`config.mk`:
```
export PLATFORM = asap7
export DESIGN_NAME = sc_dmem_arbiter
export DESIGN_NICKNAME = d
export VERILOG_FILES = /design/src/rtl/sc_dmem_arbiter.sv
export SDC_FILE = /design/constraint.sdc
export NUM_CORES = 1
export LEC_CHECK = 0
export BUFFER_PORTS_ARGS = -buffer_cell BUFx2_ASAP7_75t_R
export CAP_MARGIN = 20
export CORE_ASPECT_RATIO = 0.7
export CORE_MARGIN = 0.75
export CORE_UTILIZATION = 31
export CORNER = TC
export CTS_CLUSTER_DIAMETER = 15
export DETAILED_ROUTE_END_ITERATION = 7
export PLACE_DENSITY = 0.77
export REMOVE_ABC_BUFFERS = 1
export SYNTH_ARGS = -nofsm -noshare
export SYNTH_HDL_FRONTEND = slang
export SYNTH_SLANG_ARGS = --single-unit
export TNS_END_PERCENT = 100
```
`constraint.sdc`:
```
# times in ps, capacitances in fF
create_clock -name clock -period 220 [get_ports clock]
set_input_delay 0 -clock clock [delete_from_list [all_inputs] [get_ports clock]]
set_output_delay 0 -clock clock [all_outputs]
set_load 2 [all_outputs]
```
`src/rtl/sc_dmem_arbiter.sv`:
```
// Two-master round-robin arbiter with bounded locking in front of a single-port data memory.
// Optional contention counter is built only when DMEM_ARB_STATS_EN is defined.
module sc_dmem_arbiter #(
    parameter int AW       = 32,
    parameter int DW       = 32,
    parameter int MAX_LOCK = 8
) (
    input  logic          clock,
    input  logic          resetn,
    input  logic          m0_req,
    input  logic          m1_req,
    input  logic          m0_we,
    input  logic          m1_we,
    input  logic          m0_lock,
    input  logic          m1_lock,
    input  logic [AW-1:0] m0_addr,
    input  logic [AW-1:0] m1_addr,
    input  logic [DW-1:0] m0_wdata,
    input  logic [DW-1:0] m1_wdata,
    output logic          m0_gnt,
    output logic          m1_gnt,
    output logic          m0_rvalid,
    output logic          m1_rvalid,
    output logic [DW-1:0] m0_rdata,
    output logic [DW-1:0] m1_rdata,
    output logic [AW-1:0] mem_addr,
    output logic [DW-1:0] mem_wdata,
    output logic          mem_we,
    input  logic [DW-1:0] mem_rdata,
    output logic [15:0]   stat_conflicts
);

    localparam int CW = $clog2(MAX_LOCK + 1);
    localparam logic [CW-1:0] CNT_MAX = CW'(MAX_LOCK);

    function automatic logic [CW-1:0] lock_inc(input logic [CW-1:0] cnt);
        return (cnt < CNT_MAX) ? cnt + 1'b1 : CNT_MAX;
    endfunction

    logic          last;
    logic          owner;
    logic          locked;
    logic [CW-1:0] lock_cnt;
    logic          rv0;
    logic          rv1;
    logic          gnt0;
    logic          gnt1;
    logic          sel_lock;

    // last=1 means m1 was served last, so m0 wins the next tie
    always_comb begin
        gnt0 = 1'b0;
        gnt1 = 1'b0;
        if (m0_req && m1_req) begin
            if (locked && (lock_cnt < CNT_MAX)) begin
                gnt0 = ~owner;
                gnt1 = owner;
            end else begin
                gnt0 = last;
                gnt1 = ~last;
            end
        end else begin
            gnt0 = m0_req;
            gnt1 = m1_req;
        end
    end

    assign sel_lock  = gnt1 ? m1_lock : m0_lock;
    assign mem_addr  = gnt1 ? m1_addr : m0_addr;
    assign mem_wdata = gnt1 ? m1_wdata : m0_wdata;
    assign mem_we    = (gnt0 & m0_we) | (gnt1 & m1_we);
    assign m0_gnt    = gnt0;
    assign m1_gnt    = gnt1;

    always_ff @(posedge clock or negedge resetn) begin
        if (!resetn) begin
            last     <= 1'b1;
            owner    <= 1'b0;
            locked   <= 1'b0;
            lock_cnt <= '0;
            rv0      <= 1'b0;
            rv1      <= 1'b0;
        end else begin
            rv0 <= gnt0 & ~m0_we;
            rv1 <= gnt1 & ~m1_we;
            if (gnt0 || gnt1) begin
                last <= gnt1;
                if (sel_lock) begin
                    locked <= 1'b1;
                    owner  <= gnt1;
                    if (locked && (owner == gnt1))
                        lock_cnt <= lock_inc(lock_cnt);
                    else
                        lock_cnt <= CW'(1);
                end else begin
                    locked   <= 1'b0;
                    lock_cnt <= '0;
                end
            end else begin
                // nobody requesting: any holder has dropped req and loses the lock
                locked   <= 1'b0;
                lock_cnt <= '0;
            end
        end
    end

    assign m0_rvalid = rv0;
    assign m1_rvalid = rv1;
    assign m0_rdata  = rv0 ? mem_rdata : '0;
    assign m1_rdata  = rv1 ? mem_rdata : '0;

`ifdef DMEM_ARB_STATS_EN
    function automatic logic [15:0] sat_inc16(input logic [15:0] v);
        return (v == 16'hFFFF) ? v : v + 16'd1;
    endfunction

    logic [15:0] conflicts;

    always_ff @(posedge clock or negedge resetn) begin
        if (!resetn)
            conflicts <= '0;
        else if (m0_req && m1_req)
            conflicts <= sat_inc16(conflicts);
    end

    assign stat_conflicts = conflicts;
`else
    assign stat_conflicts = 16'h0000;
`endif

endmodule

```
# Word-level counts from Yosys, hierarchy flattened
# Cells that the tools add are included.
dict set report totals {
  register_bits 9
  input_bits 168
}
dict set report op_classes {
  addsub 1
  n_lt_le_gt_ge 1
  n_eq_ne 1
  mux 15
  n_bitwise 9
  reduce_logical 5
}
# cell count
set op_table {}
lappend op_table {{2-to-1 mux 32 bit} 4}
lappend op_table {{2-to-1 mux 4 bit} 4}
lappend op_table {{2-to-1 mux 1 bit} 7}
lappend op_table {{adder 4 x 1 -> 4 bit (second input constant)} 1}
lappend op_table {{bitwise AND 1 bit} 4}
lappend op_table {{< comparator 4 bit (second input constant)} 1}
lappend op_table {{inverter 1 bit} 4}
lappend op_table {{logical AND 1 bit} 3}
lappend op_table {{AND reduction 2 bit} 1}
lappend op_table {{== test 1 bit} 1}
lappend op_table {{logical OR 1 bit} 1}
lappend op_table {{bitwise OR 1 bit} 1}

# Depth between registers and ports, before layout
# Gate-level depths: netlist (run 1).
dict set report logic_depth {
  depth_word 9
  ltp_mapped 7
  ltp_nobuf 5
}

# Worst setup path after synthesis (run 1)
# Ideal clock, no wire load.
dict set report synth_timing {
  path_type {register -> register}
  startpoint {register locked}
  endpoint {register lock_cnt[1]}
  setup_ps 19.6
  arrival_time_ps 215.8
  setup_slack_ps -15.4
  stages_incl_launch_ff 6
  path_buffers 1
  synth_period_minus_slack_ps 235.4
  cell_sequence {DFFASRHQNx1 -> INVx1 -> AO211x2 -> BUFx2 -> AND4x1 -> OA211x2}
}
dict set report synth_via {
  elab_chain_cells 8
  elab_cells_between_ends 12
  cone_classes {1 x eq/ne; 8 x mux; 3 x reduce/logical}
}
# item line
set synth_rtl {}
lappend synth_rtl {{start, declared} 42} ;# logic locked;
lappend synth_rtl {{start signal, assigned} 79} ;# locked <= 1'b0;
lappend synth_rtl {{start signal, assigned} 89} ;# locked <= 1'b1;
lappend synth_rtl {{start signal, assigned} 96} ;# locked <= 1'b0;
lappend synth_rtl {{logical AND 1 bit} 55} ;# if (locked && (lock_cnt < CNT_MAX)) begin
lappend synth_rtl {{2-to-1 mux 1 bit} 55}
lappend synth_rtl {{2-to-1 mux 1 bit} 54} ;# if (m0_req && m1_req) begin
lappend synth_rtl {{== test 1 bit} 91} ;# if (locked && (owner == gnt1))
lappend synth_rtl {{logical AND 1 bit} 91}
lappend synth_rtl {{2-to-1 mux 4 bit} 91}
lappend synth_rtl {{2-to-1 mux 4 bit} 88} ;# if (sel_lock) begin
lappend synth_rtl {{2-to-1 mux 4 bit *} 86} ;# if (gnt0 || gnt1) begin
lappend synth_rtl {{end signal, assigned} 92} ;# lock_cnt <= lock_inc(lock_cnt);
lappend synth_rtl {{end, declared} 43} ;# logic [CW-1:0] lock_cnt;
# Mark *: on every way between the ends. The rest lies on a longest branch, timed or not.
# A chain may end at the register's enable or synchronous reset.

# Worst setup path after layout (run 1)
dict set report layout_timing {
  startpoint {register locked}
  endpoint {output port mem_wdata[13]}
}
dict set report layout_via {
  elab_chain_cells 4
}
# item line
set layout_rtl {}
lappend layout_rtl {{logical AND 1 bit} 55}
lappend layout_rtl {{2-to-1 mux 1 bit} 55}
lappend layout_rtl {{2-to-1 mux 1 bit} 54}
lappend layout_rtl {{2-to-1 mux 32 bit} 70} ;# assign mem_wdata = gnt1 ? m1_wdata : m0_wdata;
lappend layout_rtl {{end, declared} 27} ;# output logic [DW-1:0] mem_wdata,
# No other way between the ends.

==> reports/summary.md, run 1 <==
Measured against its own limit, the worst slew margin works out to 61.4%. Final hold violation count: 0. For this run, design rule violations remaining after detail routing come to 0. The mean cell area of the mapped netlist was 0.0992 um2; the detailed-routed wire length on M3 was 596 um. Filler cell count in the final layout: 504. The final critical-path setup slack came out at -73.9 ps.

In the final routing, the length of wire on M2 measures 450 um. The die is 13.3 um wide. The smallest clock period supported by the final layout is computed as 294 ps.

Dividing the detail-routed via count by the number of cells gives 6.61. The cell sitting at the root of the clock tree is a BUFx4_ASAP7_75t_R. Setup violations remaining at the end of the flow were counted as 74. Across the VDD grid, the largest voltage drop is 2.02 mV.

The logs give 22.1 um2 for the area of the multi-input gates and 1 for the total number of yosys warnings. The number of levels in the clock H-tree is 1. The max-slew violation total from the final report was 0; the mapped cell area was 30.0 um2.

The power per cell area was 8460 mW/mm2. For the via count of the routed design, the log shows 4,492. For the final total negative setup slack, the log shows -4816 ps. The number of buffers and inverters on the critical path is 3.

The cell count after synthesis came out at 302. Clock latency on the worst-skew pair: 47 ps. TritonCTS built the clock tree. Global routing used 12.6% of the available tracks. The tool flagged a number of max-cap violations equal to 0.

The DRC violation total after the first TritonRoute iteration was 101; the initial core utilization was 31.6%. The worst setup skew after layout is 1.29 ps, and the number of flip-flops and latches in the synthesized netlist is 9. The number of antenna diodes was 0; the clock tree buffer depth was 2.

For the area of the core, the log shows 94.9 um2. After detailed routing, the average wire length per cell comes to 2.12 um. The cell with the biggest individual delay on the critical path was DFFASRHQNx1_ASAP7_75t_R.

Pin placement for this block handled 317 I/O pins. Summing internal, switching and leakage power gives 0.000484 W. The maximum fanout along the worst path works out to 36.

The largest net degree at the start of global routing was 63. Summed over all nets, wire length on M4 after detailed routing comes to 233 um. In the final layout, the share of cells above drive strength 1 is 69.8%. The class of the most critical setup path is reg2out. The y dimension of the die was 9.73 um; the placement row count was 30.

From synthesis to final layout, the design area changed by 90.8%. The run gives 11.4% as the sequential area share after synthesis. The flow ran to the end, but the final reports show violations. The post-CTS clock slew at the launch and capture registers of the worst setup and hold paths is 14 ps, and the upper clock frequency limit is 3400 MHz. The class of the tightest hold or removal check was in2reg. The first global-routing pass estimated 2150 um of wire. The storage element area is 3.41 um2, and the overflow left after global routing is 0. In this design, the stage delay of the slowest critical-path cell is 73 ps. The endpoint kind of the worst setup timing path was an output pin.

For this design, the sink count on the clock tree is 9. For the number of global-route vias before repair, the log shows 4,453. The critical path goes through INVx2 > AO211x2 > BUFx10 > AND4x1 > AO21x1 > BUFx3.

At the pin with the least slew margin, the transition time is 124 ps. The logs give -27.9 ps for the post-placement worst setup slack and 56.3 nW for the static leakage. The detailed placer's ending HPWL was 1130 um. Family of cells with the greatest summed delay on the critical path: flip-flops.

In the synthesized netlist the async set-or-reset flop fraction comes to 100%. The run gives 1440 um as the total routed wirelength. Setup repair after global routing could not meet its margin everywhere. The final layout contains 789 nets.

Data on the critical path is required at its endpoint by 220 ps. The first TritonRoute pass finished after 4 iterations. Data on the critical path arrives at its endpoint at 294 ps. The total CTS buffers was 3; the number of nets with antenna violations after routing was 0. The number of port buffers was 300.

At the end of routability-driven placement, the weighted congestion stood at 0.639. The die covers 129 um2. The number of distinct library cells after synthesis is 26. The worst setup path is launched from a register. The final reports fail on setup timing.

Of the available clock period, the critical path in the final layout requires 134%. Most used flip-flop cell after synthesis: DFFASRHQNx1_ASAP7_75t_R.
## cells by family after synthesis
kind of cell	share of synthesized area, %
and+or+nand+nor	47.2
AOI/OAI and AO/OA	24.4
DFF	11.4
buffers and inverters	16.2
xor gates and xnor gates	0.535
other	0.292
## per-layer routing
metal  vias to the layer above  global-route usage [%]  share of wire [%]
M4                         177                    7.30                 16
M2                        2111                    23.9                 31
M1                        1684                       -                  -
M3                         520                    23.0                 41
M5                           0                    7.85                 11
M6                           0                       0                  0
M7                           -                       0                  0
## state kept, by name (all words and copies together) (netlist names)
| register | count |
|---|---|
| last | 1 |
| lock_cnt | 4 |
| locked | 1 |
| m0_rvalid | 1 |
| m1_rvalid | 1 |
| owner | 1 |
## worst reg2reg max path: stages, from the launching register on
cell and delay [ps]:
DFFASRHQNx1_ASAP7_75t_R 64, BUFx3_ASAP7_75t_R 27, BUFx6f_ASAP7_75t_R 17, BUFx6f_ASAP7_75t_R 16, BUFx6f_ASAP7_75t_R 16, OR4x1_ASAP7_75t_R 36
OA211x2_ASAP7_75t_R 42, OA211x2_ASAP7_75t_R 40
## worst paths after layout
check / startpoint / endpoint / slack [ps] / cells after the start
worst max-delay path: locked$_DFF_PN0_ / mem_wdata[13] / -74 / 6
worst min-delay path: m0_lock / owner$_DFFE_PN0P_ / 5 / 4
worst max register to register: owner$_DFFE_PN0P_ / lock_cnt[1]$_DFF_PN0_ / -43 / 7
worst min register to register: last$_DFFE_PN1P_ / last$_DFFE_PN1P_ / 80 / 2
max in group asynchronous: resetn / last$_DFFE_PN1P_ / 173 / 5
min in group asynchronous: resetn / lock_cnt[0]$_DFF_PN0_ / 15 / 5
## what timing repair did
action                     4_1_cts  5_1_grt
hold buffers                    12        0
setup buffers                    4        2
gates cloned                     2        6
gates resized for setup         89       24
setup endpoints to repair       72       92
hold endpoints to repair        14        0
pin swaps                       12       12
## placed cells by master, fill, tap and decap left out, types with 2 or more instances in the layout
cell                     netlist  layout
OR3x2_ASAP7_75t_R              0       2
BUFx3_ASAP7_75t_R              2      74
TIELOx1_ASAP7_75t_R            1      16
NAND2x1_ASAP7_75t_R            5       4
INVx2_ASAP7_75t_R              1       2
AO21x1_ASAP7_75t_R            65      65
DFFASRHQNx1_ASAP7_75t_R        9       9
OA211x2_ASAP7_75t_R            5       5
BUFx4f_ASAP7_75t_R             0       3
BUFx4_ASAP7_75t_R              0       3
OR4x1_ASAP7_75t_R              4       3
OA21x2_ASAP7_75t_R             3       3
BUFx6f_ASAP7_75t_R             7      15
AND3x1_ASAP7_75t_R             3       2
TIEHIx1_ASAP7_75t_R            1       9
INVx1_ASAP7_75t_R              9       8
AND2x2_ASAP7_75t_R            67      67
AND4x1_ASAP7_75t_R            66      66
BUFx12f_ASAP7_75t_R            0       3
BUFx2_ASAP7_75t_R             43     247
## power breakdown
group	switching [W]	internal, W	total, W
registers	0.00000406	0.0000393	0.0000434
logic	0.000173	0.000221	0.000394
clock network	0.0000178	0.0000288	0.0000466
## cell usage after synthesis (3+ instances only)
library cell,instances,share of area (%)
AO21x1_ASAP7_75t_R,65,19
AND4x1_ASAP7_75t_R,66,22
AND2x2_ASAP7_75t_R,67,20
AND3x1_ASAP7_75t_R,3,0.88
DFFASRHQNx1_ASAP7_75t_R,9,11
INVx1_ASAP7_75t_R,9,1.3
BUFx2_ASAP7_75t_R,43,10
OA211x2_ASAP7_75t_R,5,1.9
OA21x2_ASAP7_75t_R,3,1.0
BUFx6f_ASAP7_75t_R,7,3.4
NAND2x1_ASAP7_75t_R,5,1.5
OR4x1_ASAP7_75t_R,4,1.4
## layout make-up
| cell class | instances | share of cell area, % |
|---|---|---|
| tie | 25 | 1.91 |
| clock buffer | 4 | 0.663 |
| tap | 60 | 3.06 |
| timing repair buffer | 342 | 48.9 |
| inverter | 11 | 0.944 |
| multi-input combinational | 229 | 38.6 |
| sequential | 9 | 5.97 |
## stage by stage
step                      hold slack, ps  instances  util (%)  area [um2]
final                               4.97        680      60.2        57.2
after floorplan                    -26.7        273         -        26.6
after CTS                           2.56        672      58.8        55.8
after global placement              1.97        650      54.9        52.1
after detailed placement            2.57        650      54.9        52.1
after global routing                6.81        680      60.2        57.2
Power figures use the tool's default switching activity.
==> run 2: changes to the inputs <==
CTS_CLUSTER_SIZE = 8   (was default)
SKIP_LAST_GASP = 1   (was default)
==> run 2 against run 1 <==
Net effect: the flow still finishes with violations (setup timing); utilization down 0.95 points; clock skew hardly changed; critical path depth decreased by 1; non-clock buffer count decreased by 1; hold slack improved by 0.12 ps; largest cell class unchanged; global-route usage decreased by 0.098 points.
==> reports/summary.md, run 2 (synthesis results as in run 1) <==
The post-placement worst setup slack was -27.9 ps (unchanged). The number of flip-flops under the largest register name was 4 (unchanged); the clock latency on the worst-skew pair was 47 ps (about the same). The wire length of the first global-routing pass came out at 2130 um (was 2150 um). The most common library cell in the layout ignoring fill and taps is BUFx2_ASAP7_75t_R (unchanged).

The logs give -74.6 ps (was -73.9 ps) for the final critical-path setup slack and 1130 um (unchanged) for the detailed placer's ending HPWL. The DRC violation total after the first TritonRoute iteration was 117 (was 101); the number of nets with antenna violations after routing was 0 (unchanged). The run gives 520 (was 504) as the filler cell count in the final layout. The class of the tightest hold or removal check was in2reg (unchanged).

The run gives 31.6% (unchanged) as the initial core utilization. The y dimension of the die is 9.73 um (unchanged), and the transition time at the pin with the least slew margin is 104 ps (was 124 ps). The tools report the startpoint of the most critical setup path as locked$_DFF_PN0_ (unchanged). The wire length per cell is 2.13 um (was 2.12 um). The post-CTS clock slew at the launch and capture registers of the worst setup and hold paths was 15 ps (was 14 ps). The total routed wirelength was 1440 um (about the same); the synthesis-to-layout area growth was 87.8% (was 90.8%). The minimum period implied by the final worst setup slack came out at 295 ps (was 294 ps). The tools report the start point of the worst hold path as m0_lock (unchanged). The final total power is 0.000465 W (was 0.000484 W). The reg-to-reg setup timing slack is -25 ps (was -43 ps), and the total buffers and inverters traversed by the critical path is 2 (was 3).

The destination of the worst hold path was owner$_DFFE_PN0P_ (unchanged). The run gives 788 (was 789) as the total number of nets in the final design. Commonest cells after routing, fill and taps aside: BUFx2_ASAP7_75t_R (306), AND2x2_ASAP7_75t_R (67), AND4x1_ASAP7_75t_R (65), AO21x1_ASAP7_75t_R (65), TIELOx1_ASAP7_75t_R (16) (was BUFx2_ASAP7_75t_R (247), BUFx3_ASAP7_75t_R (74), AND2x2_ASAP7_75t_R (67), AND4x1_ASAP7_75t_R (66), AO21x1_ASAP7_75t_R (65)). The area enclosed by the die boundary is 129 um2 (unchanged), and the via count of the routed design is 4,507 (was 4,492). The cell with the biggest individual delay on the critical path was DFFASRHQNx1_ASAP7_75t_R (unchanged). The run gives 0 (unchanged) as the final hold violation count. Violations in the final reports: setup timing (unchanged). The arrival time at the worst endpoint is 295 ps (was 294 ps), and the required time of the worst setup path is 220 ps (about the same).

For the post-route cell area, the log shows 56.3 um2 (was 57.2 um2). The run gives 450 um (unchanged) as the M2 layer wirelength in the final routing. The detailed-routed wire length on M3 was 595 um (was 596 um); the count of endpoints failing setup in the final report was 74 (unchanged). Endpoint of the lowest-slack register-to-register path: lock_cnt[1]$_DFF_PN0_ (unchanged). The final-layout worst hold slack is 5.09 ps (was 4.97 ps), and the cell area after placement is 52.1 um2 (unchanged). The run finished, with violations left. The final clock period utilization by the worst path is 134% (about the same). For the largest net degree at the start of global routing, the log shows 63 (unchanged). TritonCTS built the clock tree. The total CTS buffers is 3 (unchanged). Endpoint kind of the worst setup timing path: an output pin (unchanged). The max-slew violation total from the final report came out at 0 (unchanged). The DRC violation count after routing was 0 (unchanged); the storage element area was 3.41 um2 (unchanged).

The tools report the M4 wire length as 240 um (was 233 um). The power per cell area works out to 8270 mW/mm2 (was 8460 mW/mm2). The clock tree buffer depth was 2 (unchanged). The run gives 4,443 (was 4,453) as the number of global-route vias before repair. The class of the most critical setup path is reg2out (unchanged). List of cells traversed by the critical path: OR4x2 > BUFx12f > AND4x1 > AO21x1 > BUFx2 (was INVx2 > AO211x2 > BUFx10 > AND4x1 > AO21x1 > BUFx3). The number of top-level pins was 317 (unchanged). The number of port buffers was 300 (unchanged); the depth of the worst hold-timing path was 4 (unchanged). The maximum fanout along the worst path was 29 (was 36). The area of the multi-input gates is 22.1 um2 (about the same). Setup repair after global routing could not meet its margin everywhere. For the worst setup skew after layout, the log shows 1.29 ps (about the same). The library cell used as clock root buffer was BUFx4_ASAP7_75t_R (unchanged).

The delay of the slowest cell on the worst path is 73 ps (about the same). The highest metal layer used by the detailed router is M5 (unchanged). The detailed-routing iteration count for the pre-antenna-repair pass came out at 4 (unchanged).

The logs give 0 (unchanged) for the number of antenna diodes and 0.639 (unchanged) for the global placer's final weighted congestion. The count of max-cap constraint violations is 0 (unchanged). The horizontal die dimension came out at 13.3 um (unchanged).

Family of cells with the greatest summed delay on the critical path: simple AND/OR/NAND/NOR gates (was flip-flops). The static leakage is 54.2 nW (was 56.3 nW), and the overall global routing resource usage is 12.5% (was 12.6%). Overflow left after global routing: 0 (unchanged). The fraction of the core area covered by cells at the end of the flow is 59.3% (was 60.2%), and the largest vdd supply drop is 2.04 mV (was 2.02 mV). The number of cells traversed by the worst register-to-register path was 6 (was 7); the upper clock frequency limit was 3390 MHz (was 3400 MHz). The number of clock sinks seen by CTS was 9 (unchanged); the share of cells above drive strength 1 was 70.1% (was 69.8%). The register name with the most flops is lock_cnt (unchanged).

The placement row count is 30 (unchanged). The worst reg2reg path startpoint was owner$_DFFE_PN0P_ (unchanged). The normalized max-slew margin came out at 67.6% (was 61.4%).

For the area of the core, the log shows 94.9 um2 (unchanged). For the number of levels in the clock H-tree, the log shows 1 (unchanged). The detail-routed via count per cell was 6.64 (was 6.61). The tools report the element type at the critical path start as a register (unchanged).
[run 2: metal layers]
metal | track usage (%) | vias to the layer above
M7 | 0 | -
M6 | 0 | 0
M5 | 7.62 | 0
M4 | 7.73 | 175
M3 | 22.8 | 518
M2 | 23.4 | 2132
M1 | - | 1682
[run 2: worst max-delay path by stage]
stage | end | depth (start not counted)
2_1_floorplan | lock_cnt[1]$_DFF_PN0_ | 4
3_3_place_gp | mem_wdata[15] | 6
3_5_place_dp | mem_wdata[12] | 6
4_1_cts | mem_addr[6] | 5
5_1_grt | mem_we | 7
6_report | mem_addr[22] | 5
[run 2: what timing repair did]
action	4_1_cts	5_1_grt
resized for setup	22	33
hold buffers	12	0
pin swaps	6	6
setup buffers	4	2
gates cloned	2	6
setup endpoints to repair	72	92
endpoints found under the hold margin	14	0
[run 2: final cells by class]
| cell class | instances | share of cell area, % |
|---|---|---|
| multi-input combinational | 229 | 39.3 |
| sequential | 9 | 6.06 |
| clock buffer | 4 | 0.674 |
| tie | 25 | 1.94 |
| inverter | 11 | 0.959 |
| timing repair buffer | 341 | 47.9 |
| tap | 60 | 3.11 |
[run 2: worst reg2reg max path, delay by kind of cell (launching register included)]
family,cells,stage delay [ps]
AO/OA/AOI/OAI,2,81
flip-flops,1,62
buffers and inverters,3,60
AND/OR/NAND/NOR,1,36
[run 2: report_power, final]
part | switching [W] | internal (W)
Sequential | 0.00000394 | 0.0000393
Combinational | 0.000171 | 0.000204
Clock | 0.0000180 | 0.0000288
[run 2: through the flow]
stage | TNS [ps] | std cells
after floorplan | -9841 | 273
after global placement | -1475 | 650
after detailed placement | -1682 | 650
after CTS | -4703 | 672
after global routing | -5322 | 679
final | -4809 | 679
==> run 3: changes to the inputs <==
PLACE_DENSITY = 0.8   (was 0.77)
==> run 3 against run 2 <==
Net effect: the flow still finishes with violations (setup timing); power fell by 1.3%; fmax shrank 2.4%; register-to-register slack worse by 7 ps; clock skew up 0.21 ps; utilization decreased by 0.17 points; setup slack got worse by 7.2 ps; sequential share of layout area is essentially flat; combinational power decreased by 2%.
==> reports/summary.md, run 3 (synthesis results as in run 1) <==
Register name with the most flops: lock_cnt (unchanged). Total number of nets in the final design: 784 (was 788). The tools report the final total negative setup slack as -5208 ps (was -4809 ps). The run gives 3 (unchanged) as the total CTS buffers. The wire length per cell was 2.11 um (was 2.13 um). The detail-routed via count per cell was 6.62 (was 6.64). For the overflow left after global routing, the log shows 0 (unchanged). The logs give 31.6% (unchanged) for the initial core utilization and 4 (unchanged) for the detailed-routing iteration count for the pre-antenna-repair pass. The post-placement worst setup slack came out at -32.8 ps (was -27.9 ps).

Violations in the final reports: setup timing (unchanged). The largest net degree at the start of global routing came out at 66 (was 63). The run finished, with violations left. The maximum fanout along the worst path came out at 19 (was 29).

The detailed placer's ending HPWL is 1130 um (about the same). The logs give 94.9 um2 (unchanged) for the area of the core and 220 ps (about the same) for the required time of the worst setup path. The DRC violation count after routing was 0 (unchanged); the max-slew violation total from the final report was 0 (unchanged). The y dimension of the die is 9.73 um (unchanged). Total routed wirelength: 1420 um (was 1440 um). The number of flip-flops under the largest register name was 4 (unchanged); the largest vdd supply drop was 2.01 mV (was 2.04 mV). The count of max-cap constraint violations is 0 (unchanged), and the storage element area is 3.41 um2 (unchanged). The tools report the arrival time at the worst endpoint as 302 ps (was 295 ps). The normalized max-slew margin is 65.7% (was 67.6%), and the transition time at the pin with the least slew margin is 110 ps (was 104 ps). The final total power is 0.000459 W (was 0.000465 W), and the horizontal die dimension is 13.3 um (unchanged). The final clock period utilization by the worst path is 137% (was 134%).

List of cells traversed by the critical path: BUFx3 > AND4x1 > OR3x2 > BUFx10 > AO21x1 > BUFx2 (was OR4x2 > BUFx12f > AND4x1 > AO21x1 > BUFx2). The final critical-path setup slack was -81.8 ps (was -74.6 ps); the share of cells above drive strength 1 was 68.8% (was 70.1%). Minimum period implied by the final worst setup slack: 302 ps (was 295 ps). The run gives 9 (unchanged) as the number of clock sinks seen by CTS.

The filler cell count in the final layout came out at 496 (was 520). The cell with the biggest individual delay on the critical path was DFFASRHQNx1_ASAP7_75t_R (unchanged). The run gives 104 (was 117) as the DRC violation total after the first TritonRoute iteration. TritonCTS built the clock tree.

The number of nets with antenna violations after routing came out at 0 (unchanged). The via count of the routed design was 4,466 (was 4,507). The instance count after placement with tap cells included is 649 (was 650). The depth of the worst hold-timing path is 3 (was 4). For the non-filler instance count after layout, the log shows 675 (was 679). The overall global routing resource usage is 12.6% (was 12.5%).

Most common library cell in the layout ignoring fill and taps: BUFx2_ASAP7_75t_R (unchanged). Commonest cells after routing, fill and taps aside: BUFx2_ASAP7_75t_R (304), AND2x2_ASAP7_75t_R (67), AND4x1_ASAP7_75t_R (66), AO21x1_ASAP7_75t_R (65), BUFx3_ASAP7_75t_R (18) (was BUFx2_ASAP7_75t_R (306), AND2x2_ASAP7_75t_R (67), AND4x1_ASAP7_75t_R (65), AO21x1_ASAP7_75t_R (65), TIELOx1_ASAP7_75t_R (16)). The number of antenna diodes was 0 (unchanged). The tools report the element type at the critical path start as a register (unchanged). The number of port buffers is 300 (unchanged), and the synthesis-to-layout area growth is 87.2% (was 87.8%). The area enclosed by the die boundary is 129 um2 (unchanged), and the worst setup skew after layout is 1.49 ps (was 1.29 ps).

Setup repair after global routing could not meet its margin everywhere. The run gives 2 (unchanged) as the clock tree buffer depth. The run gives 1 (unchanged) as the number of levels in the clock H-tree. For the placement row count, the log shows 30 (unchanged). The class of the most critical setup path is reg2out (unchanged). Count of endpoints failing setup in the final report: 73 (was 74). The power per cell area works out to 8180 mW/mm2 (was 8270 mW/mm2).

The area of the multi-input gates is 21.6 um2 (was 22.1 um2). The post-CTS clock slew at the launch and capture registers of the worst setup and hold paths is 15 ps (about the same). The number of top-level pins is 317 (unchanged), and the clock latency on the worst-skew pair is 47 ps (about the same). The number of cells traversed by the worst register-to-register path is 5 (was 6).

Library cell used as clock root buffer: BUFx4_ASAP7_75t_R (unchanged). The final hold violation count is 0 (unchanged), and the wire length of the first global-routing pass is 2130 um (about the same). The global placer's final weighted congestion is 0.630 (was 0.639), and the upper clock frequency limit is 3310 MHz (was 3390 MHz). The class of the tightest hold or removal check is in2reg (unchanged). The tools report the endpoint kind of the worst setup timing path as an output pin (unchanged). The delay of the slowest cell on the worst path is 69 ps (was 73 ps). The static leakage is 55.7 nW (was 54.2 nW). The tools report the number of global-route vias before repair as 4,398 (was 4,443).
-- run 3: cell types whose count changed in the layout (fill, tap and decap cells not counted), sizes merged --
cell  delta
OR3      -1
BUF      -3
-- run 3: final cells by class --
cell class / count / area share (%)
multi-input cells: 228 / 38.6
flip-flops and latches: 9 / 6.08
repair buffers: 338 / 48.7
well taps: 60 / 3.12
tie cells: 25 / 1.95
clock buffers: 4 / 0.676
inverters: 11 / 0.936
-- run 3: worst paths after layout --
path	slack [ps]	startpoint	to
max	-82	lock_cnt[3]$_DFF_PN0_	mem_wdata[12]
max reg2reg	-32	owner$_DFFE_PN0P_	lock_cnt[2]$_DFF_PN0_
min	0.7	m0_req	m0_rvalid$_DFF_PN0_
min reg2reg	81	last$_DFFE_PN1P_	last$_DFFE_PN1P_
max in group asynchronous	174	resetn	last$_DFFE_PN1P_
min in group asynchronous	13	resetn	owner$_DFFE_PN0P_
-- run 3: routing by layer --
layer | share of wire (%) | wire (um) | track usage, % | vias up
M1 | - | - | - | 1673
M2 | 31 | 445 | 24.9 | 2086
M3 | 40 | 574 | 22.5 | 539
M4 | 17 | 238 | 7.09 | 168
M5 | 11 | 163 | 7.98 | 0
M6 | 0 | 0 | 0 | 0
M7 | 0 | 0 | 0 | -
-- run 3: power by group --
group | switching (W) | leakage (nW) | total, W | internal (W)
combinational | 0.000167 | 53.8 | 0.000369 | 0.000203
sequential | 0.00000390 | 1.43 | 0.0000432 | 0.0000393
clock | 0.0000178 | 0.426 | 0.0000466 | 0.0000288
total | 0.000188 | 55.7 | 0.000459 | 0.000271
-- run 3: critical path: cells and delay by family (launching register included) --
family	cells	cell delay (ps)
AOI/OAI and AO/OA	1	26
buffers and inverters	3	82
DFF	1	69
and+or+nand+nor	2	68
-- run 3: metrics by stage --
step / util, % / cell area [um2] / hold WS [ps]
2_1_floorplan: - / 26.6 / -26.7
3_3_place_gp: 55.1 / 52.3 / 1.91
3_5_place_dp: 55.1 / 52.3 / 2.98
4_1_cts: 58.5 / 55.5 / 2.06
5_1_grt: 59.1 / 56.1 / 0.609
6_report: 59.1 / 56.1 / 0.717
-- run 3: timing repair --
item | 4_1_cts | 5_1_grt
endpoints found under the setup margin | 73 | 90
gates cloned | 5 | 2
endpoints found under the hold margin | 14 | 0
setup buffers | 5 | 0
resized for setup | 20 | 11
hold buffers | 11 | 0
pin swaps | 3 | 24
